===== config.mk =====
export PLATFORM = ihp-sg13g2
export DESIGN_NAME = glove_window_builder
export DESIGN_NICKNAME = d
export VERILOG_FILES = /design/src/rtl/glove_window_builder.sv
export SDC_FILE = /design/constraint.sdc
export NUM_CORES = 2
export LEC_CHECK = 0
export BUFFER_PORTS_ARGS = -buffer_cell sg13g2_buf_4
export CAP_MARGIN = 20
export CORE_UTILIZATION = 35
export DETAILED_ROUTE_END_ITERATION = 12
export GPL_ROUTABILITY_DRIVEN = 1
export GPL_TIMING_DRIVEN = 0
export MAX_ROUTING_LAYER = Metal4
export PLACE_DENSITY = 0.59
export SYNTH_ARGS = -nofsm -noshare
export SYNTH_HDL_FRONTEND = slang
export SYNTH_SLANG_ARGS = --single-unit
export TNS_END_PERCENT = 100

===== constraint.sdc =====
create_clock -name i_clk -period 5.95 [get_ports i_clk]
set_clock_uncertainty 0.05 [all_clocks]
set_input_delay 1.19 -clock i_clk [delete_from_list [all_inputs] [get_ports i_clk]]
set_output_delay 1.19 -clock i_clk [all_outputs]
set_load 0.02 [all_outputs]

===== src/rtl/glove_window_builder.sv =====
// Sliding-window frame builder for the recognition core: baseline removal with
// saturation, DEPTH-step window, HOP-paced frame emission and baseline calibration.
module glove_window_builder #(
  parameter int CH       = 8,
  parameter int DEPTH    = 5,
  parameter int HOP      = 1,
  parameter int CAL_LOG2 = 4
) (
  input  logic                       i_clk,
  input  logic                       i_rst_n,
  input  logic                       i_valid,
  input  logic [CH-1:0][15:0]        i_step,
  input  logic                       i_ready,
  input  logic                       i_cal,
  input  logic                       i_flush,
  output logic                       o_next,
  output logic [CH*DEPTH-1:0][15:0]  o_data,
  output logic                       o_calibrating,
  output logic [15:0]                o_overrun
);

  localparam int FW = $clog2(DEPTH + 1);
  localparam int HW = $clog2(HOP + 1);
  localparam int AW = 16 + CAL_LOG2;
  localparam int CW = CAL_LOG2 + 1;

  typedef enum logic [1:0] {S_FILL, S_RUN, S_CAL} state_t;

  state_t                      state, state_n;
  logic [FW-1:0]               fill, fill_n;
  logic [HW-1:0]               hop, hop_n;
  logic [CW-1:0]               cal_cnt, cal_cnt_n;
  logic [DEPTH-1:0][CH-1:0][15:0] win, win_n;
  logic [CH-1:0][AW-1:0]       acc, acc_n;
  logic [CH-1:0][15:0]         base, base_n;
  logic [CH-1:0][15:0]         step_adj;
  logic                        ovr_inc;
  logic                        emit;

  always_comb begin
    logic signed [16:0] d;
    d = '0;
    step_adj = '0;
    for (int unsigned c = 0; c < CH; c++) begin
      d = $signed({i_step[c][15], i_step[c]}) - $signed({base[c][15], base[c]});
      if (d > 17'sd32767)
        step_adj[c] = 16'h7fff;
      else if (d < -17'sd32768)
        step_adj[c] = 16'h8000;
      else
        step_adj[c] = d[15:0];
    end
  end

  always_comb begin
    state_n   = state;
    fill_n    = fill;
    hop_n     = hop;
    cal_cnt_n = cal_cnt;
    win_n     = win;
    acc_n     = acc;
    base_n    = base;
    ovr_inc   = 1'b0;
    emit      = 1'b0;

    if (i_flush) begin
      state_n   = S_FILL;
      fill_n    = '0;
      hop_n     = '0;
      cal_cnt_n = '0;
    end else if (state == S_CAL || i_cal) begin
      if (state != S_CAL) begin
        state_n   = S_CAL;
        acc_n     = '0;
        cal_cnt_n = '0;
      end
      if (i_valid) begin
        for (int unsigned c = 0; c < CH; c++)
          acc_n[c] = acc_n[c] + AW'($signed(i_step[c]));
        cal_cnt_n = cal_cnt_n + 1'b1;
        if (cal_cnt_n == CW'(2 ** CAL_LOG2)) begin
          for (int unsigned c = 0; c < CH; c++)
            base_n[c] = 16'($signed(acc_n[c]) >>> CAL_LOG2);
          state_n   = S_FILL;
          fill_n    = '0;
          hop_n     = '0;
          cal_cnt_n = '0;
        end
      end
    end else if (i_valid) begin
      // Kept as a shift register so index 0 is always the oldest step;
      // observably identical to a circular buffer read out oldest-first.
      win_n = {step_adj, win[DEPTH-1:1]};
      if (fill != FW'(DEPTH))
        fill_n = fill + 1'b1;
      if (fill_n == FW'(DEPTH))
        state_n = S_RUN;
      // Overrun only counts while a full window is waiting on i_ready.
      if (hop == HW'(HOP))
        ovr_inc = (state == S_RUN);
      else
        hop_n = hop + 1'b1;
    end

    emit = (state_n == S_RUN) && (hop_n >= HW'(HOP)) && i_ready;
    if (emit)
      hop_n = '0;
  end

  always_ff @(posedge i_clk or negedge i_rst_n) begin
    if (!i_rst_n) begin
      state     <= S_FILL;
      fill      <= '0;
      hop       <= '0;
      cal_cnt   <= '0;
      win       <= '0;
      acc       <= '0;
      base      <= '0;
      o_next    <= 1'b0;
      o_data    <= '0;
      o_overrun <= '0;
    end else begin
      state   <= state_n;
      fill    <= fill_n;
      hop     <= hop_n;
      cal_cnt <= cal_cnt_n;
      win     <= win_n;
      acc     <= acc_n;
      base    <= base_n;
      o_next  <= emit;
      if (emit)
        o_data <= win_n;
      if (ovr_inc && o_overrun != '1)
        o_overrun <= o_overrun + 1'b1;
    end
  end

  assign o_calibrating = (state == S_CAL);

endmodule


==> impl_metrics.tcl <==
set metrics [dict create \
    wirelength_mm 476 \
    post-route-util_pct 41.8 \
    vdd.ir_drop.worst_mv 6.74 \
    status "finished with violations" \
    post_drt_wl_per_cell_um 49.3 \
    tightest_slew_ps 736 \
    cap_violations 0 \
    yosysWarnings 1 \
    failed_checks "max-fanout violations" \
    finalNetCount 9745 \
    gp_congestion 0.645 \
    slew_violations 0 \
    cts_tree "built" \
    setup_viol 0 \
    tns_ps 0 \
    htreeDepth 5 \
    final_common_cell "dfrbpq_1" \
    critPathMaxFanout 8 \
    critPathKind "reg2reg" \
    synthCells 7994 \
    grt_usage_pct 17.4 \
    clockBufferDepth 4 \
    ant_nets 0 \
    numCtsBuffers 249 \
    fmax_mhz 170 \
    via_per_inst 7.14 \
    synth_nets 8128 \
    mappedNetlistArea_sq_um 147000 \
    synth_top_flop_cell "dfrbpq_1" \
    grt-ovfl-total 0 \
    p_leak_nw 16400 \
    synth-seq-cells 1596 \
    grt_pass1_wl_mm 640 \
    synth_top_area_share_pct 53.4 \
    dp_hpwl_mm 388 \
    slew_headroom_pct 70.6 \
    critPathLaunchType "flop" \
    root_buffer "buf_16" \
    area_growth_pct 18.5 \
    worstPathArrival_ps 6200 \
    worstPathRequired_ps 6280 \
    first_pass_iters 5 \
    power_mw 31.9 \
    start_util_pct 35.3 \
    die_y_um 682 \
    n_tap_cell 0 \
    first_global_vias 66782 \
    synth-seq-area-share_pct 53.4 \
    syn-mean-instance-area_sq_um 18.3 \
    cts.sinks 1596 \
    powerDensity_nw_per_um2 184 \
    drv_fanout 2 \
    design_area_sq_um 174000 \
    end_kind "flop" \
    yosys.area.top_type "dfrbpq_1" \
    die_w_um 682 \
    synth_cell_types 39 \
    path_clk_slew_ps 30 \
    die_area_sq_um 465000 \
    clkLatencyLatePin_ps 500 \
    drive_above_1_share_pct 13.1 \
    vias 68824 \
    drcViolationCount 0 \
    final_cell_mix "1596 x dfrbpq_1, 1276 x buf_1, 1070 x mux2_1, 761 x o21ai_1, 755 x buf_4" \
    holdWs_ps 235 \
    io_pins 792 \
    antenna_found_initial 39 \
    synth.area.top_cells "dfrbpq_1 53%, mux2_1 13%, o21ai_1 4.7%" \
    hold_path.class "reg2reg" \
    io_buffers 676 \
    fin_crit_sh_pct 98.7 \
    core_sq_um 415000 \
    initialDrtViolationCount 5825 \
    grt_start_max_net_pins 17 \
    fin_crit_ps 5870 \
    hold_violations 0 \
    placed_area_sq_um 161000 \
    placementRows 170 \
]
[critical path, cell delays in order, from the launching register on]
cell,delay [ps]
dfrbpq_1,180
buf_8,80
buf_8,110
nand2b_2,120
buf_16,80
buf_4,160
buf_2,180
buf_2,290
buf_2,190
buf_2,280
buf_2,220
buf_2,280
buf_2,220
buf_2,280
buf_2,200
buf_2,320
buf_2,210
buf_1,380
buf_2,230
buf_2,260
buf_2,180
buf_2,250
buf_1,280
buf_1,420
a21oi_1,110
o21ai_1,120
nand2_1,60
[synth_stat cells, types with 49 or more instances]
cell type / number
dfrbpq_1: 1596
mux2_1: 1070
o21ai_1: 761
nand2_1: 747
buf_1: 634
nor2_1: 446
a21oi_1: 413
inv_1: 293
xnor2_1: 293
a22oi_1: 196
nand2b_1: 175
nand3_1: 173
buf_2: 144
nor3_1: 138
and2_1: 125
nor2b_1: 101
xor2_1: 101
a21o_1: 97
a221oi_1: 80
buf_4: 79
or2_1: 64
and3_1: 49
[where the power goes]
group          switching (mW)  internal [mW]
clock network            3.41           6.28
registers               0.653           17.2
logic                    2.63           1.74
[cell type report]
| type | instances | area, sq um |
|---|---|---|
| Clock buffer | 257 | 11700 |
| Clock inverter | 3 | 18.1 |
| Fill cell | 24517 | 242000 |
| Sequential cell | 1596 | 78200 |
| Buffer | 880 | 7750 |
| Antenna cell | 24 | 131 |
| Inverter | 294 | 1610 |
| Multi-Input combinational cell | 5224 | 59100 |
| Timing Repair Buffer | 1366 | 15200 |
[kinds of logic after synthesis]
group / share of synthesized area, %
simple gates: 12.8
mux: 13.3
buf+inv: 6.30
compound gates: 10.4
xor+xnor: 3.90
flops: 53.4
[metal layers]
metal / up-vias / global-route usage, % / routed length (um)
Metal3: 3386 / 21.1 / 219000
Metal2: 33737 / 28.9 / 221000
Metal4: 0 / 1.40 / 36300
Metal5: - / - / 0
Metal1: 31701 / - / -
[state kept, by name (all words and copies together), names as in the netlist]
name       cells
o_data       640
win          640
acc          160
base         128
o_overrun     16
cal_cnt        5
fill           3
state          2
hop            1
o_next         1
[stage by stage]
step	worst slack (ps)	cells
2_1_floorplan	2470	7994
6_report	77.3	9644
4_1_cts	-2.81	9619
5_1_grt	-20.9	9641
3_5_place_dp	-5890	9359
3_3_place_gp	-6980	8670
[worst paths after layout]
check / startpoint / slack [ps] / cells past startpoint / end
setup / recovery: state[0]$_DFF_PN0_ / 80 / 26 / acc[28]$_DFFE_PN0P_
hold / removal: o_data[566]$_DFFE_PN0P_ / 240 / 2 / o_data[566]$_DFFE_PN0P_
setup reg to reg: state[0]$_DFF_PN0_ / 80 / 26 / acc[28]$_DFFE_PN0P_
hold reg to reg: o_data[566]$_DFFE_PN0P_ / 240 / 2 / o_data[566]$_DFFE_PN0P_
max in group asynchronous: i_rst_n / 2670 / 9 / win[377]$_DFF_PN0_
min in group asynchronous: i_rst_n / 1570 / 4 / base[29]$_DFFE_PN0P_
[what timing repair did]
action / in CTS / in global routing
gates cloned: 0 / 0
pin swaps: 0 / 0
setup endpoints to repair: 1584 / 55
gates resized for setup: 82 / 16
setup buffers: 0 / 1
hold buffers: 0 / 0
No activity file was read; power rests on OpenSTA's default activity.
